$ cat src/rtl/fetch_if.sv
// Fetch-side bus between the fetch controller, instruction memory and decode.
// The master modport is the fetch controller; the slave modport is its environment.
interface fetch_if #(
    parameter int AW = 5,
    parameter int DW = 32
);
    logic [AW-1:0] pc_val;
    logic [DW-1:0] id;
    logic          redirect;
    logic [AW-1:0] redirect_pc;
    logic [DW-1:0] instr;
    logic [AW-1:0] instr_pc;
    logic          instr_valid;
    logic          instr_ready;

    modport master (
        output pc_val, instr, instr_pc, instr_valid,
        input  id, redirect, redirect_pc, instr_ready
    );

    modport slave (
        input  pc_val, instr, instr_pc, instr_valid,
        output id, redirect, redirect_pc, instr_ready
    );
endinterface

$ cat src/rtl/fetch_controller.sv
// Instruction fetch sequencer: owns the PC, captures memory words into a 2-entry
// buffer drained by decode, and handles start, redirect/flush, HALT and back-pressure.
module fetch_controller #(
    parameter int              AW        = 5,
    parameter int              DW        = 32,
    parameter logic [AW-1:0]   RESET_PC  = '0,
    parameter logic [DW-1:0]   HALT_WORD = 32'hFFFF_FFFF
) (
    input  logic      clk,
    input  logic      rst_n,
    input  logic      start_i,
    output logic      busy_o,
    output logic      halted_o,
    fetch_if.master   bus
);

    typedef enum logic [1:0] {
        ST_IDLE = 2'd0,
        ST_RUN  = 2'd1,
        ST_HALT = 2'd2
    } state_t;

    state_t                 state_q, state_d;
    logic [AW-1:0]          pc_q, pc_d;
    logic [1:0]             count_q, count_d;
    logic                   head_q, head_d;
    logic                   tail_q, tail_d;
    logic [1:0][DW-1:0]     buf_instr_q;
    logic [1:0][AW-1:0]     buf_pc_q;

    logic                   deq_s;
    logic                   enq_s;
    logic                   flush_s;
    logic                   fetch_ok_s;

    assign deq_s      = (count_q != 2'd0) & bus.instr_ready;
    assign fetch_ok_s = (count_q < 2'd2) | deq_s;

    // Next-state, PC and buffer-pointer logic
    always_comb begin
        state_d = state_q;
        pc_d    = pc_q;
        enq_s   = 1'b0;
        flush_s = 1'b0;
        count_d = count_q;
        head_d  = head_q;
        tail_d  = tail_q;

        case (state_q)
            ST_IDLE: begin
                if (start_i) begin
                    state_d = ST_RUN;
                end else begin
                    state_d = ST_IDLE;
                end
            end
            ST_RUN: begin
                if (bus.redirect) begin
                    flush_s = 1'b1;
                    pc_d    = bus.redirect_pc;
                end else if (fetch_ok_s) begin
                    if (bus.id == HALT_WORD) begin
                        state_d = ST_HALT;
                    end else begin
                        enq_s = 1'b1;
                        pc_d  = pc_q + AW'(1);
                    end
                end else begin
                    pc_d = pc_q;
                end
            end
            ST_HALT: begin
                if (bus.redirect) begin
                    flush_s = 1'b1;
                    pc_d    = bus.redirect_pc;
                    state_d = ST_RUN;
                end else begin
                    state_d = ST_HALT;
                end
            end
            default: begin
                state_d = ST_IDLE;
            end
        endcase

        // A redirect discards everything, including a same-cycle dequeue
        if (flush_s) begin
            count_d = 2'd0;
            head_d  = 1'b0;
            tail_d  = 1'b0;
        end else begin
            count_d = count_q + {1'b0, enq_s} - {1'b0, deq_s};
            head_d  = head_q ^ deq_s;
            tail_d  = tail_q ^ enq_s;
        end
    end

    // State, PC and buffer registers
    always_ff @(posedge clk or negedge rst_n) begin
        if (!rst_n) begin
            state_q     <= ST_IDLE;
            pc_q        <= RESET_PC;
            count_q     <= 2'd0;
            head_q      <= 1'b0;
            tail_q      <= 1'b0;
            buf_instr_q <= '0;
            buf_pc_q    <= '0;
        end else begin
            state_q <= state_d;
            pc_q    <= pc_d;
            count_q <= count_d;
            head_q  <= head_d;
            tail_q  <= tail_d;
            if (enq_s) begin
                buf_instr_q[tail_q] <= bus.id;
                buf_pc_q[tail_q]    <= pc_q;
            end
        end
    end

    assign bus.pc_val      = pc_q;
    assign bus.instr_valid = (count_q != 2'd0);
    assign bus.instr       = (count_q != 2'd0) ? buf_instr_q[head_q] : '0;
    assign bus.instr_pc    = (count_q != 2'd0) ? buf_pc_q[head_q] : '0;
    assign busy_o          = (state_q == ST_RUN);
    assign halted_o        = (state_q == ST_HALT);

endmodule
$ cat src/flat_wrapper.sv
// flat-port wrapper written by rule: the top's interface ports become plain ports
module fetch_controller_flat 
#(
    parameter int              AW        = 5,
    parameter int              DW        = 32,
    parameter logic [AW-1:0]   RESET_PC  = '0,
    parameter logic [DW-1:0]   HALT_WORD = 32'hFFFF_FFFF
)
  (clk, rst_n, start_i, busy_o, halted_o, bus_pc_val, bus_instr, bus_instr_pc, bus_instr_valid, bus_id, bus_redirect, bus_redirect_pc, bus_instr_ready);
  fetch_if #(.AW(AW), .DW(DW)) bus_i ();
  input  logic clk;
  input  logic rst_n;
  input  logic start_i;
  output logic busy_o;
  output logic halted_o;
  output wire logic [$bits(bus_i.pc_val)-1:0] bus_pc_val;
  output wire logic [$bits(bus_i.instr)-1:0] bus_instr;
  output wire logic [$bits(bus_i.instr_pc)-1:0] bus_instr_pc;
  output wire logic [$bits(bus_i.instr_valid)-1:0] bus_instr_valid;
  input wire logic [$bits(bus_i.id)-1:0] bus_id;
  input wire logic [$bits(bus_i.redirect)-1:0] bus_redirect;
  input wire logic [$bits(bus_i.redirect_pc)-1:0] bus_redirect_pc;
  input wire logic [$bits(bus_i.instr_ready)-1:0] bus_instr_ready;
  assign bus_pc_val = bus_i.pc_val;
  assign bus_instr = bus_i.instr;
  assign bus_instr_pc = bus_i.instr_pc;
  assign bus_instr_valid = bus_i.instr_valid;
  assign bus_i.id = bus_id;
  assign bus_i.redirect = bus_redirect;
  assign bus_i.redirect_pc = bus_redirect_pc;
  assign bus_i.instr_ready = bus_instr_ready;
  fetch_controller #(.AW(AW), .DW(DW), .RESET_PC(RESET_PC), .HALT_WORD(HALT_WORD)) u_core (.clk(clk), .rst_n(rst_n), .start_i(start_i), .busy_o(busy_o), .halted_o(halted_o), .bus(bus_i));
endmodule
$ cat config.mk
export PLATFORM = ihp-sg13g2
export DESIGN_NAME = fetch_controller_flat
export DESIGN_NICKNAME = d
export VERILOG_FILES = /design/src/rtl/fetch_if.sv /design/src/rtl/fetch_controller.sv /design/src/flat_wrapper.sv
export SDC_FILE = /design/constraint.sdc
export NUM_CORES = 1
export LEC_CHECK = 0
export BUFFER_PORTS_ARGS = -buffer_cell sg13g2_buf_2
export CAP_MARGIN = 20
export CORE_MARGIN = 20
export CORE_UTILIZATION = 35
export DETAILED_ROUTE_END_ITERATION = 12
export REMOVE_ABC_BUFFERS = 1
export SLEW_MARGIN = 0
export SYNTH_ARGS = -nofsm -noshare
export SYNTH_HDL_FRONTEND = slang
export SYNTH_SLANG_ARGS = --single-unit
$ cat constraint.sdc
create_clock -name clk -period 1.75 [get_ports clk]
set_clock_uncertainty 0.2 [all_clocks]
set_input_delay 0.175 -clock clk [delete_from_list [all_inputs] [get_ports clk]]
set_output_delay 0.175 -clock clk [all_outputs]
set_load 0.02 [all_outputs]
==> results.cfg, run 1 <==
[sta]
fin_crit_sh_pct = 93.2
slew_headroom_pct = 90.4
setup_ws_ns = 0.119
rsz0062_at_grt = false
fmax_mhz = 613
drv_fanout = 1
min_period_ns = 1.63
worst_pin_slew_ns = 0.241
drv_slew = 0
setup_viol = 0
setup_tns_ns = 0
finalHoldViolCount = 0
finalHoldWorstSlack_ns = 0.106

[floorplan]
die_h_um = 187
start_util_pct = 35.8
nWellTaps = 0
boundaryPins = 87
rows = 38
die_x_um = 187
coreArea_sq_mm = 0.0210
die_area_sq_mm = 0.0348

[pwr]
p_leak_nw = 763
pwr-share-seq_pct = 52.2
vdd_drop_max_mv = 10.9
power_mw = 6.25
swShare_pct = 19.5
powerDensity_mw_per_mm2 = 617
p_int_mw = 5.03
combPwrFrac_pct = 15.6
pwr-share-clk_pct = 32.2
p_switching_mw = 1.22

[drt]
wirelength_mm = 15.8
drtIter0Drc = 165
drcViolationCount = 0
postRouteAntennaNets = 0
drt_pass1_iterations = 6
num_vias = 3275
wl_per_cell_um = 27.9
vias_per_cell = 5.77

[min_path]
hold_class = primary input to flip-flop
hp-start = bus_id[15]

[synthesis]
syn_area_sq_mm = 0.00751
ys.flop_type = dfrbpq_1
synth_warnings = 1
synth_cell_types = 26
postSynthCellCount = 372
yosysSeqAreaShare_pct = 55.4
syn_avg_cell_area_sq_um = 20.2
ys_ff_latch = 85

[final_layout]
stdcell_area_sq_mm = 0.0101
final_nets = 601
syn_to_final_growth_pct = 34.8
nFillCells = 1193
drive_gt1_share_pct = 22.0
utilization_pct = 48.3
num_antenna_cells = 0
fin_cells = 568

[cts]
cts.clk_slew.worst_paths_ns = 0.03
cts-buffers-inserted = 17
clk_latency_ns = 0.30
cts-root-buf = buf_8
cts.sinks = 85
ctsLongestPathBuffers = 2
cts_tree = done
cts_resized = 0
h-tree-depth = 4

[critical_path]
crit_type = flip-flop to flip-flop
endpoint_kind = flip-flop
worstPathArrival_ns = 1.61
startpoint = u_core.state_q[1]
cp_data_required_time_ns = 1.73
r2r_start = u_core.state_q[1]
critPathLaunchType = flip-flop
critPathMaxFanout = 6

[run]
cap_violations = 0

[place]
portBuffers = 86
place_worst_setup_slack_ns = 0.0296
hpwl_mm = 11.6
place_congestion = 0.514
place_inst = 497
dpl-instance-area_sq_mm = 0.00861

[global_routing]
antenna_found_initial = 0
grt_max_degree = 17
grt-ovfl-total = 0
grt_usage_pct = 6.33
grt_pass1_vias = 3673
grt_pass1_wl_mm = 24.7

[run_status]
status = complete, but fails checks
violations = max-fanout violations
[critical path, cell delays in order, from the launching register on]
cell	delay [ns]
dfrbpq_1	0.24
xor2_1	0.16
and2_1	0.18
buf_1	0.16
nand3b_1	0.10
nand3_1	0.08
dlygate4sd3_1	0.39
[timing repair]
action | CTS | global route
hold buffers | 43 | 0
setup buffers | 0 | 0
hold endpoints to repair | 74 | 0
[cell usage in the layout (no fill, tap or decap), types with 2 or more instances in the layout]
cell type      count
a21o_1             3
a21oi_1           43
a22oi_1            4
and2_1             3
buf_1             44
buf_16            16
buf_2             93
buf_4              2
buf_8              9
dfrbpq_1          85
dlygate4sd3_1     43
inv_1             18
mux2_1            75
nand2_1           42
nand2b_1          41
nand3_1            5
nand4_1            9
nor2_1             7
nor2b_1            4
nor2b_2            2
nor4_2             2
o21ai_1           10
xor2_1             2
[power groups by stage]
| stage | Clock (mW) | Sequential (mW) | Combinational (mW) |
|---|---|---|---|
| finish | 2.01 | 3.26 | 0.978 |
| global route | 2.13 | 3.29 | 1.07 |
| CTS | 2.05 | 3.26 | 0.988 |
| detailed placement | 0 | 3.28 | 0.920 |
| global placement | 0 | 3.27 | 0.906 |
| floorplan | 0 | 3.26 | 0.569 |
[kinds of logic (layout without fill, tap and decap cells)]
family,Yosys count,after routing,synth area share (%)
AND/OR/NAND/NOR,119,119,14.0
flip-flops,85,85,55.4
multiplexers,75,75,18.1
AO/OA/AOI/OAI,62,62,7.87
buffers and inverters,29,225,4.25
XOR/XNOR,2,2,0.386
[metal layers]
metal | part of all wire, % | global-route usage, % | wire (um) | up-vias
Metal3 | 45 | 10.1 | 7080 | 37
Metal4 | 1.3 | 0 | 210 | 0
Metal5 | 0 | 0 | 0 | -
Metal2 | 54 | 15.8 | 8530 | 1491
Metal1 | - | - | - | 1747
[path summary, 6_finish.rpt]
kind / endpoint / slack, ns / depth (start not counted)
setup / recovery: u_core.bus.pc_val[0] / 0.12 / 6
hold / removal: u_core.state_q[1] / 0.11 / 6
setup reg to reg: u_core.bus.pc_val[0] / 0.12 / 6
hold reg to reg: u_core.buf_instr_q[10] / 0.12 / 1
max in group asynchronous: u_core.buf_instr_q[27] / 0.64 / 4
min in group asynchronous: u_core.buf_pc_q[3] / 0.26 / 2
[flip-flops by register name, summed over array words and instances (netlist names)]
signal / flops
u_core.buf_instr_q: 64
u_core.buf_pc_q: 10
u_core.bus.pc_val: 5
u_core.count_q: 2
u_core.head_q: 1
u_core.state_q: 2
u_core.tail_q: 1
[area by class of cell]
type | instances | area (sq um) | share of cell area (%)
timing repair buffer | 190 | 2080 | 20.6
sequential | 85 | 4160 | 41.1
clock inverter | 11 | 59.9 | 0.591
clock buffer | 17 | 749 | 7.40
inverter | 7 | 38.1 | 0.376
multi-input combinational | 258 | 3030 | 29.9
[synthesized netlist by cell type (2+ instances only)]
cell type	instances	area (sq um)
buf_8	7	165
and2_1	3	27.2
a21oi_1	43	390
inv_1	7	38.1
nand2_1	42	305
nor4_2	2	43.5
buf_1	14	102
nand2b_1	41	372
xor2_1	2	29.0
a21o_1	3	38.1
nor2b_1	4	36.3
mux2_1	75	1360
nor2_1	7	50.8
nand3_1	5	45.4
o21ai_1	10	90.7
nor2b_2	2	25.4
dfrbpq_1	85	4160
a22oi_1	4	43.4
nand4_1	9	98.0
Power figures use the tool's default switching activity.
==> inputs of run 2 (changes only) <==
--- a/config.mk
+++ b/config.mk
@@ -10,6 +10,7 @@
 export CORE_MARGIN = 20
 export CORE_UTILIZATION = 35
 export DETAILED_ROUTE_END_ITERATION = 12
+export PLACE_DENSITY = 0.53
 export REMOVE_ABC_BUFFERS = 1
 export SLEW_MARGIN = 0
 export SYNTH_ARGS = -nofsm -noshare
==> results.cfg, run 2 (synthesis gave the netlist of run 1 again) <==
[run_status]
status = complete, but fails checks
violations = max-fanout violations

[sta]
drv_fanout = 1
worst_pin_slew_ns = 0.241
slew_headroom_pct = 90.4
finalHoldViolCount = 0
fin_crit_sh_pct = 96.6
drv_slew = 0
fmax_mhz = 591
setup_viol = 0
min_period_ns = 1.69

[pwr]
p_leak_nw = 756
pwr-share-seq_pct = 52.2
pwr-share-clk_pct = 32.3
combPwrFrac_pct = 15.5
powerDensity_mw_per_mm2 = 616
p_int_mw = 5.03
vdd_drop_max_mv = 9.22
p_switching_mw = 1.21
swShare_pct = 19.4

[critical_path]
cp_slowest_cell = dlygate4sd3_1
r2r_start = u_core.state_q[0]
critPathLaunchType = primary input
crit_type = primary input to flip-flop
critPathMaxFanout = 8
crit_chain = dlygate4sd3_1 -> buf_2 -> nand4_1 -> nor4_2 -> buf_2 -> a21oi_2 -> nand3_1 -> buf_8 -> buf_4 -> mux2_1
slowest_delay_ns = 0.36
startpoint = bus_id[1]
cp.buffers_inverters = 5
cp_data_required_time_ns = 1.73
cp_common_cell = buf_2
endpoint_kind = flip-flop
crit_family = buffers and inverters
worstPathArrival_ns = 1.67

[global_routing]
grt_pass1_vias = 3569
grt-ovfl-total = 0
grt_max_degree = 17
grt_usage_pct = 6.25
grt_pass1_wl_mm = 24.1
antenna_found_initial = 0

[final_layout]
final_cell_mix = buf_2 (94), dfrbpq_1 (85), mux2_1 (75)
num_antenna_cells = 0
utilization_pct = 48.3
final_nets = 599
fin_cells = 566
regMostFlops = u_core.buf_instr_q
syn_to_final_growth_pct = 34.8
layout_commonest_cell = buf_2
stdcell_area_sq_mm = 0.0101
largest_reg_flops = 64
drive_gt1_share_pct = 22.6

[floorplan]
rows = 38
coreArea_sq_mm = 0.0210
nWellTaps = 0
start_util_pct = 35.8
boundaryPins = 87
die_x_um = 187
die_h_um = 187
die_area_sq_mm = 0.0348

[cts]
cts.clk_slew.worst_paths_ns = 0.03
cts-buffers-inserted = 17
cts-root-buf = buf_8
h-tree-depth = 4
cts_tree = done
ctsLongestPathBuffers = 2
clk_latency_ns = 0.31
cts.sinks = 85

[drt]
drt_pass1_iterations = 4
wl_per_cell_um = 27.4
top_layer = Metal4
drcViolationCount = 0
drtIter0Drc = 133
postRouteAntennaNets = 0
wl_metal4_um = 334
dr_wl_metal3_mm = 6.84
num_vias = 3261
metal2_length_mm = 8.36
vias_per_cell = 5.76
wirelength_mm = 15.5

[place]
portBuffers = 86
hpwl_mm = 11.7
place_inst = 493
place_congestion = 0.503
dpl-instance-area_sq_mm = 0.00860

[min_path]
hp-start = u_core.buf_instr_q[13]
hold_class = flip-flop to flip-flop

[run]
cap_violations = 0
==> run 2: what timing repair did <==
action,CTS,global route
hold buffers,42,0
setup buffers,0,3
gates resized for setup,0,4
hold endpoints to repair,77,0
setup endpoints to repair,0,54
==> run 2: worst paths after layout <==
check / to / slack, ns / cells past startpoint
max in group asynchronous: u_core.buf_instr_q[50] / 0.54 / 4
min in group asynchronous: u_core.bus.pc_val[4] / 0.28 / 2
setup / recovery: u_core.buf_instr_q[19] / 0.06 / 10
setup reg to reg: u_core.buf_instr_q[24] / 0.26 / 6
hold / removal: u_core.buf_instr_q[13] / 0.12 / 1
hold reg to reg: u_core.buf_instr_q[13] / 0.12 / 1
==> run 2: cell type report <==
class,instances,area [sq um]
clock buffer,17,749
clock inverter,11,59.9
fill,1217,10800
inverter,7,38.1
multi-input combinational,258,3030
sequential,85,4160
timing repair buffer,188,2080
==> run 2: metrics by stage <==
step                worst slack (ns)  hold WS, ns  power, mW  setup TNS (ns)
global placement               0.131        0.109       4.18               0
finish                        0.0587        0.116       6.24               0
CTS                           0.0298        0.118       6.29               0
detailed placement            0.0805        0.110       4.20               0
global route                 -0.0180        0.123       6.49         -0.0649
floorplan                     -0.662       0.0309       3.83          -48.83
==> run 2: power groups by stage <==
stage | sequential, mW | combinational [mW] | clock [mW]
2_1_floorplan | 3.26 | 0.569 | 0
3_3_place_gp | 3.28 | 0.908 | 0
3_5_place_dp | 3.28 | 0.915 | 0
4_1_cts | 3.26 | 0.979 | 2.05
5_1_grt | 3.29 | 1.06 | 2.15
6_report | 3.26 | 0.965 | 2.02
==> run 2: layer usage <==
| metal | vias to the layer above | track usage [%] |
|---|---|---|
| Metal5 | - | 0 |
| Metal3 | 39 | 9.95 |
| Metal4 | 0 | 0 |
| Metal2 | 1484 | 15.7 |
| Metal1 | 1738 | - |
==> run 2: worst register-to-register path, delay by kind of cell, from the launching register on <==
family,cells,stage delay (ns)
buffers and inverters,2,0.25
multiplexers,1,0.13
flip-flops,1,0.23
AND/OR/NAND/NOR,3,0.57
